==> src/rtl/key_encoder.sv <==
// Four-button front end: synchronize, debounce and encode key presses into
// code/valid strobes with hold-to-repeat.

module key_debounce #(
  parameter int ACTIVE_LOW      = 1,
  parameter int DEBOUNCE_CYCLES = 1_000_000
) (
  input  logic clk_i,
  input  logic rst_ni,
  input  logic key_i,
  output logic key_o
);
  localparam int CW = (DEBOUNCE_CYCLES < 1) ? 1 : $clog2(DEBOUNCE_CYCLES + 1);
  localparam logic [CW-1:0] CNT_MAX  = CW'(DEBOUNCE_CYCLES);
  localparam logic [1:0]    SYNC_RST = (ACTIVE_LOW != 0) ? 2'b11 : 2'b00;

  logic [1:0]    sync_q;
  logic [CW-1:0] cnt_q, cnt_d;
  logic          key_q, key_d;
  logic          lvl;

  always_ff @(posedge clk_i or negedge rst_ni) begin
    if (!rst_ni) begin
      sync_q <= SYNC_RST;
      cnt_q  <= '0;
      key_q  <= 1'b0;
    end else begin
      sync_q <= {sync_q[0], key_i};
      cnt_q  <= cnt_d;
      key_q  <= key_d;
    end
  end

  assign lvl = (ACTIVE_LOW != 0) ? ~sync_q[1] : sync_q[1];

  // Toggle on the first mismatching sample after DEBOUNCE_CYCLES mismatches.
  always_comb begin
    cnt_d = cnt_q + 1'b1;
    key_d = key_q;
    if (lvl == key_q) begin
      cnt_d = '0;
    end else if (cnt_q == CNT_MAX) begin
      cnt_d = '0;
      key_d = ~key_q;
    end
  end

  assign key_o = key_q;
endmodule

module key_encoder #(
  parameter int KEY_ACTIVE_LOW  = 1,
  parameter int DEBOUNCE_CYCLES = 1_000_000,
  parameter int REPEAT_DELAY    = 25_000_000,
  parameter int REPEAT_PERIOD   = 5_000_000,
  parameter int REPEAT_EN       = 1
) (
  input  logic       clkI,
  input  logic       rstnI,
  input  logic [3:0] keyI,
  output logic [3:0] keysO,
  output logic       anyO,
  output logic [1:0] codeO,
  output logic       validO,
  output logic       multiO
);
  localparam int NUM_KEYS = 4;
  localparam int TMAX = (REPEAT_DELAY > REPEAT_PERIOD) ? REPEAT_DELAY : REPEAT_PERIOD;
  localparam int TW   = (TMAX < 1) ? 1 : $clog2(TMAX + 1);
  localparam logic [TW-1:0] T_DELAY  = TW'(REPEAT_DELAY);
  localparam logic [TW-1:0] T_PERIOD = TW'(REPEAT_PERIOD);
  localparam logic [TW-1:0] T_ONE    = TW'(1);

  typedef enum logic [1:0] {IDLE, HOLD, REPEAT} state_e;

  logic [NUM_KEYS-1:0] keys_w, prev_q, press;
  logic [1:0]          low_idx;
  logic                multi_now;

  state_e          state_q, state_d;
  logic [1:0]      trk_q, trk_d, code_q, code_d;
  logic [TW-1:0]   timer_q, timer_d;
  logic            valid_q, valid_d, multi_q, multi_d;

  genvar g;
  generate
    for (g = 0; g < NUM_KEYS; g++) begin : g_key
      key_debounce #(
        .ACTIVE_LOW     (KEY_ACTIVE_LOW),
        .DEBOUNCE_CYCLES(DEBOUNCE_CYCLES)
      ) u_db (
        .clk_i (clkI),
        .rst_ni(rstnI),
        .key_i (keyI[g]),
        .key_o (keys_w[g])
      );
    end
  endgenerate

  assign press     = keys_w & ~prev_q;
  assign multi_now = (keys_w & (keys_w - 1'b1)) != '0;

  always_comb begin
    low_idx = '0;
    for (int i = NUM_KEYS - 1; i >= 0; i--)
      if (press[i]) low_idx = 2'(i);
  end

  // A new press always wins over release of the tracked key and over expiry.
  always_comb begin
    state_d = state_q;
    trk_d   = trk_q;
    timer_d = timer_q;
    valid_d = 1'b0;
    code_d  = code_q;
    multi_d = multi_q;
    if (press != '0) begin
      valid_d = 1'b1;
      code_d  = low_idx;
      trk_d   = low_idx;
      multi_d = multi_now;
      timer_d = T_DELAY;
      state_d = HOLD;
    end else begin
      case (state_q)
        IDLE: ;
        HOLD, REPEAT: begin
          if (!keys_w[trk_q]) begin
            state_d = IDLE;
          end else if (timer_q == T_ONE && (state_q == REPEAT || REPEAT_EN != 0)) begin
            valid_d = 1'b1;
            code_d  = trk_q;
            multi_d = multi_now;
            timer_d = T_PERIOD;
            state_d = REPEAT;
          end else if (timer_q != '0) begin
            timer_d = timer_q - 1'b1;
          end
        end
        default: state_d = IDLE;
      endcase
    end
  end

  always_ff @(posedge clkI or negedge rstnI) begin
    if (!rstnI) begin
      prev_q  <= '0;
      state_q <= IDLE;
      trk_q   <= '0;
      timer_q <= '0;
      valid_q <= 1'b0;
      code_q  <= '0;
      multi_q <= 1'b0;
    end else begin
      prev_q  <= keys_w;
      state_q <= state_d;
      trk_q   <= trk_d;
      timer_q <= timer_d;
      valid_q <= valid_d;
      code_q  <= code_d;
      multi_q <= multi_d;
    end
  end

  assign keysO  = keys_w;
  assign anyO   = |keys_w;
  assign codeO  = code_q;
  assign validO = valid_q;
  assign multiO = multi_q;
endmodule

==> config.mk <==
export PLATFORM = ihp-sg13g2
export DESIGN_NAME = key_encoder
export DESIGN_NICKNAME = d
export VERILOG_FILES = /design/src/rtl/key_encoder.sv
export SDC_FILE = /design/constraint.sdc
export NUM_CORES = 1
export LEC_CHECK = 0
export ABC_AREA = 1
export BUFFER_PORTS_ARGS = -buffer_cell sg13g2_buf_2
export CORE_ASPECT_RATIO = 1.1
export CORE_MARGIN = 20
export CORE_UTILIZATION = 43
export CTS_CLUSTER_SIZE = 8
export DETAILED_ROUTE_END_ITERATION = 12
export GPL_TIMING_DRIVEN = 0
export HOLD_SLACK_MARGIN = 0.15
export PLACE_DENSITY = 0.62
export SLEW_MARGIN = 20
export SYNTH_ARGS = -nofsm -noshare
export SYNTH_HDL_FRONTEND = slang
export SYNTH_SLANG_ARGS = --single-unit
export TNS_END_PERCENT = 1
==> constraint.sdc <==
create_clock -name clkI -period 1.4 [get_ports clkI]
set_input_delay 0.28 -clock clkI [delete_from_list [all_inputs] [get_ports clkI]]
set_output_delay 0.28 -clock clkI [all_outputs]
set_load 0.005 [all_outputs]
==> ihp-sg13g2_excerpts/config.mk <==
# From ihp-sg13g2/config.mk (excerpt)
# A value set with ?= is a default, which the design's own settings replace.
export DONT_USE_CELLS += \
sg13g2_lgcp_1 \
sg13g2_sighold \
sg13g2_slgcp_1 \
sg13g2_dfrbp_2
export IO_PLACER_V ?= Metal2
export IO_PLACER_H ?= Metal3
export CORE_MARGIN ?= 17.5
export PLACE_DENSITY ?= 0.65
export MIN_ROUTING_LAYER    ?= Metal2
export MAX_ROUTING_LAYER    ?= Metal5
==> ihp-sg13g2_excerpts/tech.lef <==
# From ihp-sg13g2/lef/sg13g2_tech.lef (excerpt)
LAYER Metal2
  TYPE ROUTING ;
  DIRECTION VERTICAL ;
  PITCH 0.48 ;
  WIDTH 0.20 ;
END Metal2
LAYER Metal3
  TYPE ROUTING ;
  DIRECTION HORIZONTAL ;
  PITCH 0.42 ;
  WIDTH 0.20 ;
END Metal3
LAYER Metal4
  TYPE ROUTING ;
  DIRECTION VERTICAL ;
  PITCH 0.48 ;
  WIDTH 0.20 ;
END Metal4
LAYER Metal5
  TYPE ROUTING ;
  DIRECTION HORIZONTAL ;
  PITCH 0.42 ;
  WIDTH 0.20 ;
END Metal5
# From ihp-sg13g2/lef/sg13g2_stdcell.lef (excerpt)
SITE CoreSite
  CLASS CORE ;
  SIZE 0.48 BY 3.78 ;
END CoreSite
==> ihp-sg13g2_excerpts/setRC.tcl <==
# From ihp-sg13g2/setRC.tcl (excerpt)
# kohm/um and pF/um, for estimates until the routed wires are extracted.
set_layer_rc -layer Metal2 -resistance 2.53519E-03 -capacitance 1.69121E-04
set_layer_rc -layer Metal3 -resistance 1.54329E-03 -capacitance 1.82832E-04
set_layer_rc -layer Metal4 -resistance 6.31424E-04 -capacitance 1.66454E-04
set_layer_rc -layer Metal5 -resistance 6.84051E-04 -capacitance 8.57431E-05
set_wire_rc -signal -resistance 2.07259E-03 -capacitance 1.73072E-04
set_wire_rc -clock -resistance 2.48603E-03 -capacitance 1.44812E-04
==> ihp-sg13g2_excerpts/cells.lib <==
/* An excerpt, not the whole library; the values are those that the flow read. It holds, for a
   selection of cell families, the type with the most instances after synthesis of the first run.
   Some cells of the worst setup path after synthesis of the first run are included. Delay tables
   are given for some arcs of that path, cut to the rows and columns near its slews and loads. The
   other tables are samples, cut to their first index points. Everything else is left out. */
/* ihp-sg13g2/lib/sg13g2_stdcell_typ_1p20V_25C.lib */
library (sg13g2_stdcell_typ_1p20V_25C) {
  delay_model : table_lookup;
  capacitive_load_unit (1,pf);
  leakage_power_unit : "1pW";
  time_unit : "1ns";
  voltage_unit : "1V";
  input_threshold_pct_fall : 50;
  input_threshold_pct_rise : 50;
  nom_temperature : 25;
  nom_voltage : 1.2;
  output_threshold_pct_fall : 50;
  output_threshold_pct_rise : 50;
  slew_lower_threshold_pct_fall : 20;
  slew_lower_threshold_pct_rise : 20;
  slew_upper_threshold_pct_fall : 80;
  slew_upper_threshold_pct_rise : 80;
  operating_conditions (sg13g2_stdcell_typ_1p20V_25C) {
    process : 1;
    temperature : 25;
    voltage : 1.2;
  }
  lu_table_template (TIMING_DELAY_7x7ds1) {
    variable_1 : input_net_transition;
    variable_2 : total_output_net_capacitance;
  }
  power_lut_template (passive_POWER_7x1ds1) {
    variable_1 : input_transition_time;
  }
  cell (sg13g2_dfrbpq_1) {
    area : 48.9888;
    cell_leakage_power : 510.516;
    pin (Q) {
      direction : "output";
      function : "IQ";
      timing () {
        related_pin : "CLK";
        timing_sense : non_unate;
        timing_type : rising_edge;
        cell_rise (TIMING_DELAY_7x7ds1) {
          index_1 ("0.0186, 0.0966, 0.174");
          index_2 ("0.001, 0.0234");
          values ( \
            "0.156312, 0.221556", \
            "0.193883, 0.259702", \
            "0.219552, 0.28525" \
          );
        }
      }
    }
    pin (CLK) {
      direction : "input";
      capacitance : 0.00276968;
      internal_power () {
        rise_power (passive_POWER_7x1ds1) {
          index_1 ("0.0186, 0.0966, 0.174");
          values ( \
            "0.0110468, 0.0106605, 0.0106869" \
          );
        }
      }
    }
    pin (D) {
      direction : "input";
      capacitance : 0.00141962;
    }
    pin (RESET_B) {
      direction : "input";
      capacitance : 0.00508666;
    }
    ff (IQ,IQN) {
      clear : "RESET_B'";
      clocked_on : "CLK";
      next_state : "D";
    }
  }
  cell (sg13g2_inv_1) {
    area : 5.4432;
    cell_leakage_power : 63.0032;
    pin (Y) {
      direction : "output";
      function : "!(A)";
    }
    pin (A) {
      direction : "input";
      capacitance : 0.00286745;
    }
  }
  cell (sg13g2_nand2_1) {
    area : 7.2576;
    cell_leakage_power : 81.2456;
    pin (Y) {
      direction : "output";
      function : "!(A*B)";
    }
    pin (A) {
      direction : "input";
      capacitance : 0.00288593;
    }
    pin (B) {
      direction : "input";
      capacitance : 0.00297812;
    }
  }
  cell (sg13g2_nand2b_1) {
    area : 9.072;
    pin (Y) {
      direction : "output";
      function : "!(!A_N*B)";
      timing () {
        related_pin : "B";
        timing_sense : negative_unate;
        timing_type : combinational;
        cell_rise (TIMING_DELAY_7x7ds1) {
          index_1 ("0.0186, 0.0966");
          index_2 ("0.001, 0.0234");
          values ( \
            "0.0261567, 0.0904872", \
            "0.0523392, 0.133828" \
          );
        }
      }
    }
    pin (A_N) {
      direction : "input";
      capacitance : 0.00224218;
    }
    pin (B) {
      direction : "input";
      capacitance : 0.00302537;
    }
  }
  cell (sg13g2_nand4_1) {
    area : 10.8864;
    pin (Y) {
      direction : "output";
      function : "!(A*B*C*D)";
      timing () {
        related_pin : "A";
        timing_sense : negative_unate;
        timing_type : combinational;
        cell_fall (TIMING_DELAY_7x7ds1) {
          index_1 ("0.0966, 0.174");
          index_2 ("0.001, 0.0234, 0.039");
          values ( \
            "0.0832838, 0.269501, 0.392465", \
            "0.101703, 0.302745, 0.426483" \
          );
        }
      }
    }
    pin (A) {
      direction : "input";
      capacitance : 0.00287103;
    }
    pin (B) {
      direction : "input";
      capacitance : 0.00301034;
    }
    pin (C) {
      direction : "input";
      capacitance : 0.00302907;
    }
    pin (D) {
      direction : "input";
      capacitance : 0.00299934;
    }
  }
  cell (sg13g2_nor2_1) {
    area : 7.2576;
    cell_leakage_power : 82.9235;
    pin (Y) {
      direction : "output";
      function : "!(A+B)";
    }
    pin (A) {
      direction : "input";
      capacitance : 0.00304068;
    }
    pin (B) {
      direction : "input";
      capacitance : 0.00291906;
    }
  }
  cell (sg13g2_nor2b_2) {
    area : 12.7008;
    pin (Y) {
      direction : "output";
      function : "!(A+!B_N)";
      timing () {
        related_pin : "B_N";
        timing_sense : positive_unate;
        timing_type : combinational;
        cell_rise (TIMING_DELAY_7x7ds1) {
          index_1 ("0.0186, 0.0966, 0.174");
          index_2 ("0.001, 0.0468, 0.078");
          values ( \
            "0.0785573, 0.213982, 0.30378", \
            "0.116584, 0.252127, 0.34221", \
            "0.14183, 0.278166, 0.368214" \
          );
        }
      }
    }
    pin (A) {
      direction : "input";
      capacitance : 0.00567165;
    }
    pin (B_N) {
      direction : "input";
      capacitance : 0.00268047;
    }
  }
}
# == Word level (Yosys, flattened, before mapping) ==
# Cells that the tools add are included.
# W data, S select, Z words.
# op_classes
n_addsub,6
n_bitwise,15
n_reduce_logical,17
n_eq_ne,13
n_lt_le_gt_ge,1
muxes,35
# op_table
op,count
$mux W20,8
$mux W25,5
$add A20 B1 Y20 const B,4
$eq A20 B20 Y1 const B,4
$eq A25 B1 Y1 const B,1
$reduce_bool A25 Y1,1
$sub A25 B1 Y25 const B,1
$mux W2,11
$not A1 Y1,12
$reduce_and A2 Y1,5
$mux W1,9
$and A4 B4 Y4,2
$reduce_bool A4 Y1,2
$reduce_and A3 Y1,2
$reduce_bool A2 Y1,3
$eq A1 B1 Y1,4
$ne A4 B4 Y1 const B,1
$not A4 Y4,1
$pmux W2 S2,1
$reduce_or A4 Y1,1
$sub A4 B1 Y4 const B,1
$lt A2 B3 Y1 const B,1
$reduce_bool A3 Y1,1
$bmux W1 S2,1
5 further kinds,5
# totals
in_bits,6
register_bits,129
word_cells,106

# == Logic depth before layout (Yosys ltp) ==
# Gate-level depths: netlist of the first run.
# logic_depth
ltp_word,7
ltp_mapped,13

# == Modules after synthesis ==
# Synthesis of the first run repeated with hierarchy kept, for this count alone.
# unflattened
cells_unflattened,708
hier_area_um2,11370.8
# modules_own_cells
module,cells_each,n_inst,seq_area_each_um2,area_each_um2
key_debounce,112,4,1126.7,1896.0
key_encoder,260,1,1812.6,3786.6

# == Worst setup path before layout of the first run ==
# Ideal clock, no wire load.
# synth_path
path_kind,register to register
start,register g_key[1].u_db.cnt_q[0]
end,register g_key[1].u_db.cnt_q[19]
t_required_ns,1.281
setup_ns,0.119
path_stages_with_launch,12
path_buffers,0
synth_period_minus_slack_ns,1.554
path_slack_ns,-0.154
arrival_time_ns,1.435
path_cell_list,dfrbpq_1 > nand2_2 > nor3_2 > nand4_1 > nor3_2 > nand3_1 > nor3_2 > nand3_1 > nor3_2 > nand2_2 > nand2b_1 > nor2b_2
# synth_between
elab_chain_cells,3
# synth_rtl
item,line_no,text
from (decl),18,"logic [CW-1:0] cnt_q, cnt_d;"
from (signal assigned),29,cnt_q <= cnt_d;
$add A20 B1 Y20 or $eq A20 B20 Y1 (tied branches),"38, 42",
$mux W20 *,42,end else if (cnt_q == CNT_MAX) begin
$mux W20 *,40,if (lvl == key_q) begin
net g_key[1].u_db.cnt_d[19],18,
# The timed path passes the listed nets; every way through them passes the cells marked *.
# A chain may end at the register's enable or synchronous reset.

# == Final worst setup path of the first run ==
# layout_path
start,register g_key[1].u_db.cnt_q[0]
end,register g_key[1].u_db.cnt_q[3]
# Same word-level chain as after synthesis.

# == Cells and area after synthesis of the first run, for the excerpt's cell types ==
# synth_cell_usage
cell_type,count,area_um2
dfrbpq_1,129,6319.6
nor2_1,108,783.8
inv_1,98,533.4
nand2_1,60,435.5
nand2b_1,13,117.9
nand4_1,9,98.0
nor2b_2,4,50.8
types not in the excerpt (21),242,2500.2
all cells,663,10839.2

# == Slew, load and delay along the worst setup path after synthesis of the first run ==
# Ideal clock, no wire load.
# synth_path_start
path_kind,register to register
launch_clk_at_ns,0.0000
# synth_path_arcs
cell_type,pins,edges,input_slew_ns,load_pF,cell_delay_ns
dfrbpq_1,CLK->Q,rise->rise,0.0000,0.0120,0.1792
nand2_2,B->Y,rise->fall,0.0592,0.0111,0.0693
nor3_2,C->Y,fall->rise,0.0495,0.0118,0.1051
nand4_1,A->Y,rise->fall,0.1131,0.0111,0.1723
nor3_2,C->Y,fall->rise,0.1647,0.0118,0.1360
nand3_1,A->Y,rise->fall,0.1288,0.0111,0.1460
nor3_2,C->Y,fall->rise,0.1278,0.0118,0.1274
nand3_1,A->Y,rise->fall,0.1237,0.0111,0.1444
nor3_2,C->Y,fall->rise,0.1270,0.0178,0.1558
nand2_2,A->Y,rise->fall,0.1579,0.0051,0.0707
nand2b_1,B->Y,fall->rise,0.0514,0.0027,0.0427
nor2b_2,B_N->Y,rise->rise,0.0323,0.0014,0.0865
# synth_path_end
arrival_time_ns,1.4355
t_required_ns,1.2811
path_slack_ns,-0.1544

==> results of run 1 <==
[power groups by stage]
stage	Clock (mW)	Combinational [mW]	Sequential, mW
detailed placement	0	0.129	5.07
floorplan	0	0.0448	5.07
CTS	4.76	0.145	5.04
global route	4.96	0.175	5.04
finish	4.72	0.157	5.04
global placement	0	0.109	5.09
[metal layers]
layer / GRT usage / share of wire / vias to the layer above
Metal1: - / - / 2717
Metal2: 0.1725 / 0.58 / 2328
Metal3: 0.09673 / 0.40 / 95
Metal5: 0 / 0 / -
Metal4: 0.001369 / 0.023 / 0
[layout make-up]
cell class / count / area [µm²]
Clock inverter: 1 / 5.443
Multi-Input combinational cell: 423 / 4101
Fill cell: 1276 / 10420
Timing Repair Buffer: 177 / 1508
Inverter: 98 / 562.5
Clock buffer: 49 / 1504
Sequential cell: 129 / 6363
Buffer: 13 / 114.3
[repair_timing]
item                                    CTS  global route
gates resized for setup                  62            56
setup buffers                           108            32
endpoints found under the setup margin   57            75
hold buffers                              4             0
endpoints found under the hold margin     4             0
pin swaps                                41            48
[per-stage QoR]
stage / cell area [µm²] / worst slack (ns) / hold slack, ns
2_1_floorplan: 10840 / -0.1544 / 0.1836
3_3_place_gp: 10970 / -0.7424 / 0.1851
3_5_place_dp: 11180 / -0.7185 / 0.1845
4_1_cts: 13750 / -0.2661 / 0.1909
5_1_grt: 14160 / -0.5212 / 0.1946
6_report: 14160 / -0.4171 / 0.1901
[final timing paths]
path | start | end | slack, ns | depth (start not counted)
setup / recovery | g_key[1].u_db.cnt_q[0] | g_key[1].u_db.cnt_q[3] | -0.42 | 21
hold / removal | g_key[0].u_db.sync_q[0] | g_key[0].u_db.sync_q[1] | 0.19 | 0
setup reg to reg | g_key[1].u_db.cnt_q[0] | g_key[1].u_db.cnt_q[3] | -0.42 | 21
hold reg to reg | g_key[0].u_db.sync_q[0] | g_key[0].u_db.sync_q[1] | 0.19 | 0
max in group asynchronous | rstnI | g_key[1].u_db.cnt_q[1] | 0.28 | 5
min in group asynchronous | rstnI | g_key[1].u_db.cnt_q[19] | 0.31 | 2
[state kept, by name (all words and copies together), names as in the netlist]
signal	cells
g_key.u_db.cnt_q	80
timer_q	25
state_q	2
validO	1
g_key.u_db.sync_q	8
prev_q	4
multiO	1
trk_q	2
g_key.u_db.key_o	4
codeO	2
[cell families after synthesis]
family / share of synthesized area
DFF: 0.5830
AOI/OAI and AO/OA: 0.04536
buffers and inverters: 0.05809
and+or+nand+nor: 0.2968
xor gates and xnor gates: 0.006696
muxes: 0.01004
[worst register-to-register path: stages (launching register included)]
cell	delay, ns
sg13g2_dfrbpq_2	0.19
sg13g2_nand2_2	0.07
sg13g2_buf_1	0.08
sg13g2_buf_1	0.06
sg13g2_buf_1	0.06
sg13g2_buf_1	0.07
sg13g2_buf_1	0.08
sg13g2_buf_1	0.08
sg13g2_buf_1	0.07
sg13g2_buf_1	0.07
sg13g2_buf_1	0.07
sg13g2_buf_1	0.07
sg13g2_buf_1	0.07
sg13g2_buf_1	0.07
sg13g2_buf_1	0.06
sg13g2_buf_1	0.07
sg13g2_buf_1	0.08
sg13g2_buf_1	0.07
sg13g2_buf_1	0.07
sg13g2_nor2_1	0.08
sg13g2_nor2_1	0.05
sg13g2_nor3_1	0.09
[cell usage in the layout (no fill, tap or decap), types with 6 or more instances in the layout]
master	n
sg13g2_nor2_1	95
sg13g2_nor4_1	9
sg13g2_nor3_2	32
sg13g2_inv_1	85
sg13g2_inv_2	13
sg13g2_nor2_2	15
sg13g2_buf_2	34
sg13g2_nand3b_1	10
sg13g2_dfrbpq_2	24
sg13g2_nand4_1	9
sg13g2_o21ai_1	26
sg13g2_a21oi_1	21
sg13g2_nand3_1	27
sg13g2_nor3_1	56
sg13g2_nand2_1	51
sg13g2_dfrbpq_1	105
sg13g2_nor2b_1	7
sg13g2_and2_1	6
sg13g2_buf_1	142
sg13g2_mux2_1	6
sg13g2_nor2b_2	6
sg13g2_nand2_2	17
sg13g2_buf_8	41
sg13g2_nand2b_1	13
sg13g2_buf_16	16
==> flow_results.org, run 1 <==
** Layout
- Synthesis-to-layout area growth :: 30.62%
- Post-Layout Cell Count :: 890
- Number of antenna cells inserted :: 0
- Of the cells placed in the final design, the portion with a size suffix greater than 1 is 0.2292.
- For this run, the share of the core covered by cells in the final layout is 0.5761.
- For this run, the post-layout net count is 897.

** Pwr
- PD cells :: 701.0 nW/µm²
- Switching power :: 1.463 mW
- Internal power comes to 8.461 mW.
- Total Power :: 9.925 mW
- The analysis attributes to cell leakage a power of 751.7 nW.
- Switch share :: 0.1474
- Of the total power, the clock network draws 0.476.
- Of the total power, combinational logic draws 0.016.
- The worst-case IR drop observed on VDD is 11.03 mV.
- Sequential group share of total power :: 0.508

** Global route
- The first global-routing pass estimated 30800 µm of wire.
- Maximum number of pins on one net before global-route repair :: 17
- Via count of the first global-routing pass :: 5285
- Total congestion overflow :: 0
- Number of antenna violations at the first check in global routing :: 0
- Total global-route track usage :: 0.06539

** Synthesis
- Largest cells by area after synthesis :: sg13g2_dfrbpq_1 58%, sg13g2_nor2_1 7.2%, sg13g2_nor3_1 5.9%
- The most common cell in the synthesized netlist is sg13g2_dfrbpq_1.
- Synthesis Warnings :: 1
- Top cell type by total area after synthesis :: sg13g2_dfrbpq_1
- Synthesis instantiated 28 different standard cells from the library.
- Number of synthesized register bits :: 129
- Area share of the largest cell type after synthesis :: 0.5830
- Net Count, Synth :: 669
- Cell area after technology mapping :: 10840 µm²
- Synthesized instance count :: 663
- The share of the Yosys chip area taken by registers is 0.5830.
- Average instance area after synthesis :: 16.35 µm²
- Ranked by instance count, the synthesized netlist is headed by 129 x sg13g2_dfrbpq_1, 108 x sg13g2_nor2_1, 98 x sg13g2_inv_1.
- Prevailing post-synth register cell :: sg13g2_dfrbpq_1

** Timing
- Setup total negative slack :: -11.21 ns
- FMAX :: 550.3 MHz
- At the pin with the least slew margin, the transition time is 0.2481 ns.
- The routed design could run at a clock period as short as 1.817 ns.
- The clock arrives with 0.01707 ns of skew.
- Final Setup Violations :: 66
- Max-slew headroom at the worst pin :: 0.9011
- In the finished design, the share of the clock period the worst path needs comes to 1.298.
- The count of final hold-check violations was 0.
- The max-fanout violation count is 1.
- Setup slack after layout :: -0.4171 ns
- Number of slew-limit violations in the final report :: 0
- Unrepaired setup endpoints after global routing :: yes

** Flow run
- # Max-Cap Violations :: 0

** Placed design
- Post-DP HPWL :: 11770 µm
- Routability-driven placement congestion ratio :: 0.4723
- Port Buffers :: 14
- DP Cell Count :: 707

** Setup path
- The worst setup path is launched from a flip-flop.
- STA puts the critical path data required time at 1.62 ns.
- On the critical path, the stage with the largest delay is an instance of sg13g2_dfrbpq_2.
- Grouping stages by cell kind, the critical path spends the most delay in buffers and inverters.
- The worst setup path is of the reg -> reg kind.
- The worst setup path is captured at a flip-flop.
- Most prevalent standard cell on the critical path :: sg13g2_buf_1
- Cell breakdown of the critical path :: nand2_2 > buf_1 > buf_1 > buf_1 > buf_1 > buf_1 > buf_1 > buf_1 > buf_1 > buf_1 > buf_1 > buf_1 > buf_1 > buf_1 > buf_1 > buf_1 > buf_1 > buf_1 > nor2_1 > nor2_1 > nor3_1
- Maximum fanout along the worst path :: 2
- Crit-path max cell delay :: 0.19 ns
- Together, buffers and inverters on the worst path number 17.
- Data arrives at the worst endpoint at 2.04 ns.

** Detailed routing
- After detailed routing, the average wire length per cell comes to 21.35 µm.
- Before antenna repair, the detailed router went through 4 iterations.
- Detailed routing placed a total of 440 µm of wire on Metal4.
- After detailed routing, the wire length on Metal2 is 11010 µm.
- Initial DRC Count :: 285
- Detailed routing inserted a total of 5140 vias.
- DRC violation count after routing :: 0
- Detailed routing placed a total of 7557 µm of wire on Metal3.
- Using the TritonRoute via totals, the vias-per-cell ratio works out to 5.775.
- ANT nets after route :: 0
- The routed design has 19000 µm of wire.

** Status
- The final reports fail on fanout limit, setup timing.
- Outcome :: finished, violations left

** Floorplanning
- From bottom edge to top edge, the die measures 206.5 µm.
- Initial standard-cell utilization of the core :: 0.4410
- In this run the horizontal extent of the chip is 191.4 µm.
- Core Area :: 24580 µm²
- The die covers 39520 µm².
- The flow inserted 0 tap cells.
- During I/O placement, the number of pins put on the boundary was 15.
- Number of placement rows :: 43

** CTS
- CTS Buf Count :: 49
- Clock-pin slew was measured on the worst setup and hold paths at 0.02 ns.
- Clock tree from TritonCTS :: done
- Clock root buffer :: sg13g2_buf_8
- CTS H-Tree Depth :: 5
- The clock reaches the later pin of the worst-skew pair after 0.37 ns.
- Buffer depth of the longest clock path :: 3
- The clock drives 129 sinks.

** Min path
- Path class of the lowest-slack min-delay path :: reg -> reg
(Power assumes the default switching activity.)
==> run 2: changes to the inputs <==
==> constraint.sdc (replaced) <==
create_clock -name clkI -period 1.6 [get_ports clkI]
set_input_delay 0.32 -clock clkI [delete_from_list [all_inputs] [get_ports clkI]]
set_output_delay 0.32 -clock clkI [all_outputs]
set_load 0.005 [all_outputs]
==> flow_results.org, run 2 (same netlist as run 1, synthesis figures left out) <==
** CTS
- The clock tree buffer depth was 3 (unchanged).
- The root cell of the clock tree is sg13g2_buf_8 (unchanged).
- The TritonCTS sink count is 129 (unchanged).
- CTS H-Tree Depth :: 5 (unchanged)
- Clock latency at the later pin of the worst-skew pair :: 0.37 ns (about the same)
- Clock transition at the registers of the reported paths :: 0.02 ns (about the same)
- The number of buffers created by CTS was 49 (unchanged).
- Clock tree from TritonCTS :: done (unchanged)

** Timing
- The final critical-path share of the clock period is 1.046 (was 1.298).
- Number of max-fanout violations in the final report :: 1 (unchanged)
- The final worst clock skew is 0.009139 ns (was 0.01707 ns).
- The aggregate negative setup slack was -1.014 ns (was -11.21 ns).
- The max-slew headroom at the worst pin came to 0.8959 (was 0.9011).
- Setup slack after layout :: -0.07304 ns (was -0.4171 ns)
- Number of hold violations in the final report :: 0 (unchanged)
- Final Setup Violations :: 27 (was 66)
- WHS :: 0.1903 ns (was 0.1901 ns)
- The transition time of the tightest slew-check pin came to 0.2610 ns (was 0.2481 ns).
- Final critical path time including I/O delays and setup :: 1.673 ns (was 1.817 ns)
- The number of slew-limit violations in the final report came to 0 (unchanged).
- Unrepaired setup endpoints after global routing: yes (unchanged).
- FMAX :: 597.7 MHz (was 550.3 MHz)

** Pwr
- Switch share :: 0.1481 (was 0.1474)
- The internal cell power was 7.402 mW (was 8.461 mW).
- Total Power :: 8.689 mW (was 9.925 mW)
- Power share of the combinational group :: 0.016 (about the same)
- The power share of the sequential group is 0.508 (about the same).
- The power dissipated by switching net loads was 1.287 mW (was 1.463 mW).
- The power share of the clock group came to 0.477 (was 0.476).
- The peak ir drop on the vdd network was 8.699 mV (was 11.03 mV).
- Static leakage :: 754.6 nW (was 751.7 nW)
- PD cells :: 615.9 nW/µm² (was 701.0 nW/µm²)

** Global route
- The global-route wire length before repair was 31620 µm (was 30800 µm).
- Total congestion overflow :: 0 (unchanged)
- Number of antenna violations at the first check in global routing :: 0 (unchanged)
- Maximum number of pins on one net before global-route repair :: 17 (unchanged)
- The number of global-route vias before repair is 5212 (was 5285).
- The all-layer global routing usage was 0.06823 (was 0.06539).

** Setup path
- The kind of capture point of the worst setup path was a flip-flop (unchanged).
- Critical path data required time :: 1.84 ns (was 1.62 ns)
- Data arrival time of the critical path :: 1.91 ns (was 2.04 ns)
- Critical path class :: reg -> reg (unchanged)
- The critical register-to-register path startpoint is timer_q[4] (was g_key[1].u_db.cnt_q[0]).
- Maximum fanout along the worst path :: 8 (was 2)
- Register-to-register setup slack :: -0.07 ns (was -0.42 ns)
- The depth of the most critical reg-to-reg path came to 15 (was 21).
- The destination of the worst register-to-register timing path was timer_q[17] (was g_key[1].u_db.cnt_q[3]).
- Worst Setup Start Kind :: flip-flop (unchanged)

** Placed design
- The detailed placer's ending HPWL was 11990 µm (was 11770 µm).
- The final RePlAce weighted congestion came to 0.4727 (was 0.4723).
- The count of port buffers added during placement is 14 (unchanged).

** Detailed routing
- The Metal4 routed wirelength was 597 µm (was 440 µm).
- The wire length on Metal2 came to 11190 µm (was 11010 µm).
- The violation count after the first detailed-routing iteration came to 410 (was 285).
- The remaining number of nets flagged by the antenna check after routing was 0 (unchanged).
- The detailed-router iteration count before antenna repair came to 4 (unchanged).
- The length of routed Metal3 wiring came to 7663 µm (was 7557 µm).
- The detailed-route DRC error count came to 0 (unchanged).
- Mean routed wirelength per cell :: 21.85 µm (was 21.35 µm)
- The post-detailed-routing wire length came to 19470 µm (was 19000 µm).
- The total number of vias was 5197 (was 5140).
- The via density per instance was 5.833 (was 5.775).

** Floorplanning
- The tap cell instance count is 0 (unchanged).
- The placeable core region is 24580 µm² (unchanged).
- Overall die height :: 206.5 µm (unchanged)
- The number of standard-cell rows in the floorplan is 43 (unchanged).
- The area of the die came to 39520 µm² (unchanged).
- Initial standard-cell utilization of the core :: 0.4410 (unchanged)
- The width of the chip is 191.4 µm (unchanged).
- The number of placed I/O pins is 15 (unchanged).

** Min path
- The worst min-delay path category is reg -> reg (unchanged).
- The hold-critical path depth came to 0 (unchanged).
- Worst Hold Launch :: g_key[1].u_db.sync_q[0] (was g_key[0].u_db.sync_q[0])
- The hold-critical path endpoint is g_key[1].u_db.sync_q[1] (was g_key[0].u_db.sync_q[1]).

** Layout
- Biggest registers after layout :: g_key.u_db.cnt_q x80, timer_q x25, g_key.u_db.sync_q x8 (unchanged)
- Register bank with the most flops :: g_key.u_db.cnt_q (unchanged)
- The number of inserted diodes was 0 (unchanged).
- The most common cell after layout, fill and taps aside was sg13g2_buf_1 (unchanged).
- Leading cell types in the layout, fill and taps excluded: 151 x sg13g2_buf_1, 108 x sg13g2_dfrbpq_1, 94 x sg13g2_nor2_1, 84 x sg13g2_inv_1, 60 x sg13g2_nor3_1 (was 142 x sg13g2_buf_1, 105 x sg13g2_dfrbpq_1, 95 x sg13g2_nor2_1, 85 x sg13g2_inv_1, 56 x sg13g2_nor3_1).
- The number of flip-flops in the largest register was 80 (unchanged).
- The synthesis-to-layout area growth came to 30.16% (was 30.62%).
- Ratio of cells with drive above 1 in the final layout :: 0.2155 (was 0.2292)
- Final #Nets :: 898 (was 897)

** Flow run
- The number of max-capacitance violations reported is 0 (unchanged).

** Status
- Violations in the final reports :: fanout limit, setup timing (unchanged)
- Outcome :: finished, violations left (unchanged)
## run 2: cell count changes in the layout (fill, tap and decap cells not counted), moves of 2 or more
cell	change
sg13g2_buf_1	+9
sg13g2_buf_2	-5
sg13g2_nor3_1	+4
sg13g2_nor3_2	-4
sg13g2_buf_8	-3
sg13g2_dfrbpq_1	+3
sg13g2_dfrbpq_2	-3
sg13g2_inv_2	+2
sg13g2_nand2_1	-2
sg13g2_nand2_2	+2
## run 2: how the worst max path moves through the flow
stage / start / endpoint / slack (ns) / cells past startpoint
final: timer_q[4] / timer_q[17] / -0.07 / 15
after detailed placement: timer_q[12] / timer_q[22] / -0.49 / 11
after floorplan: g_key[1].u_db.cnt_q[0] / g_key[1].u_db.cnt_q[19] / 0.05 / 11
after global routing: g_key[3].u_db.cnt_q[1] / g_key[3].u_db.cnt_q[18] / -0.22 / 13
after CTS: g_key[0].u_db.cnt_q[1] / g_key[0].u_db.cnt_q[19] / -0.06 / 11
after global placement: rstnI / g_key[2].u_db.cnt_q[8] / -0.59 / 1
## run 2: critical path, cell delays in order (launching register included)
cell	delay, ns
sg13g2_dfrbpq_2	0.19
sg13g2_nor2_2	0.05
sg13g2_nand3_1	0.10
sg13g2_buf_1	0.10
sg13g2_nor3_2	0.09
sg13g2_nand4_1	0.12
sg13g2_buf_2	0.13
sg13g2_nand2_2	0.04
sg13g2_nand2_2	0.05
sg13g2_buf_8	0.09
sg13g2_buf_16	0.08
sg13g2_nand2_2	0.07
sg13g2_buf_2	0.11
sg13g2_nand3b_1	0.16
sg13g2_buf_1	0.11
sg13g2_a21oi_1	0.07
## run 2: timing repair
action | 4_1_cts | 5_1_grt
pin swaps | 37 | 44
cloned | 0 | 0
hold buffers | 4 | 0
endpoints found under the setup margin | 45 | 67
setup buffers | 121 | 17
endpoints found under the hold margin | 4 | 0
gates resized for setup | 46 | 58
## run 2: area by class of cell
type / instances / area [µm²]
timing repair buffer: 178 / 1490
multi-input combinational: 423 / 4079
buffer: 13 / 112.5
inverter: 98 / 560.7
sequential: 129 / 6358
clock inverter: 1 / 5.443
clock buffer: 49 / 1504
fill: 1280 / 10470
## run 2: power by group through the flow
stage	clock network (mW)	registers [mW]	logic, mW
6_report	4.14	4.41	0.135
5_1_grt	4.34	4.41	0.151
4_1_cts	4.18	4.41	0.133
2_1_floorplan	0	4.44	0.0392
3_3_place_gp	0	4.45	0.0958
3_5_place_dp	0	4.44	0.114
## run 2: metal layers
metal	global-route usage	part of all wire	vias to the layer above
Metal5	0	0.00087	-
Metal4	0.0003423	0.031	2
Metal3	0.09665	0.39	119
Metal2	0.1867	0.57	2343
Metal1	-	-	2733
## run 2: through the flow
step / cells / util / instance area [µm²] / worst slack, ns
floorplan: 663 / - / 10840 / 0.04561
global placement: 677 / 0.4462 / 10970 / -0.5928
detailed placement: 708 / 0.4554 / 11190 / -0.4911
CTS: 880 / 0.5614 / 13800 / -0.05857
global route: 891 / 0.5741 / 14110 / -0.2182
finish: 891 / 0.5741 / 14110 / -0.07304
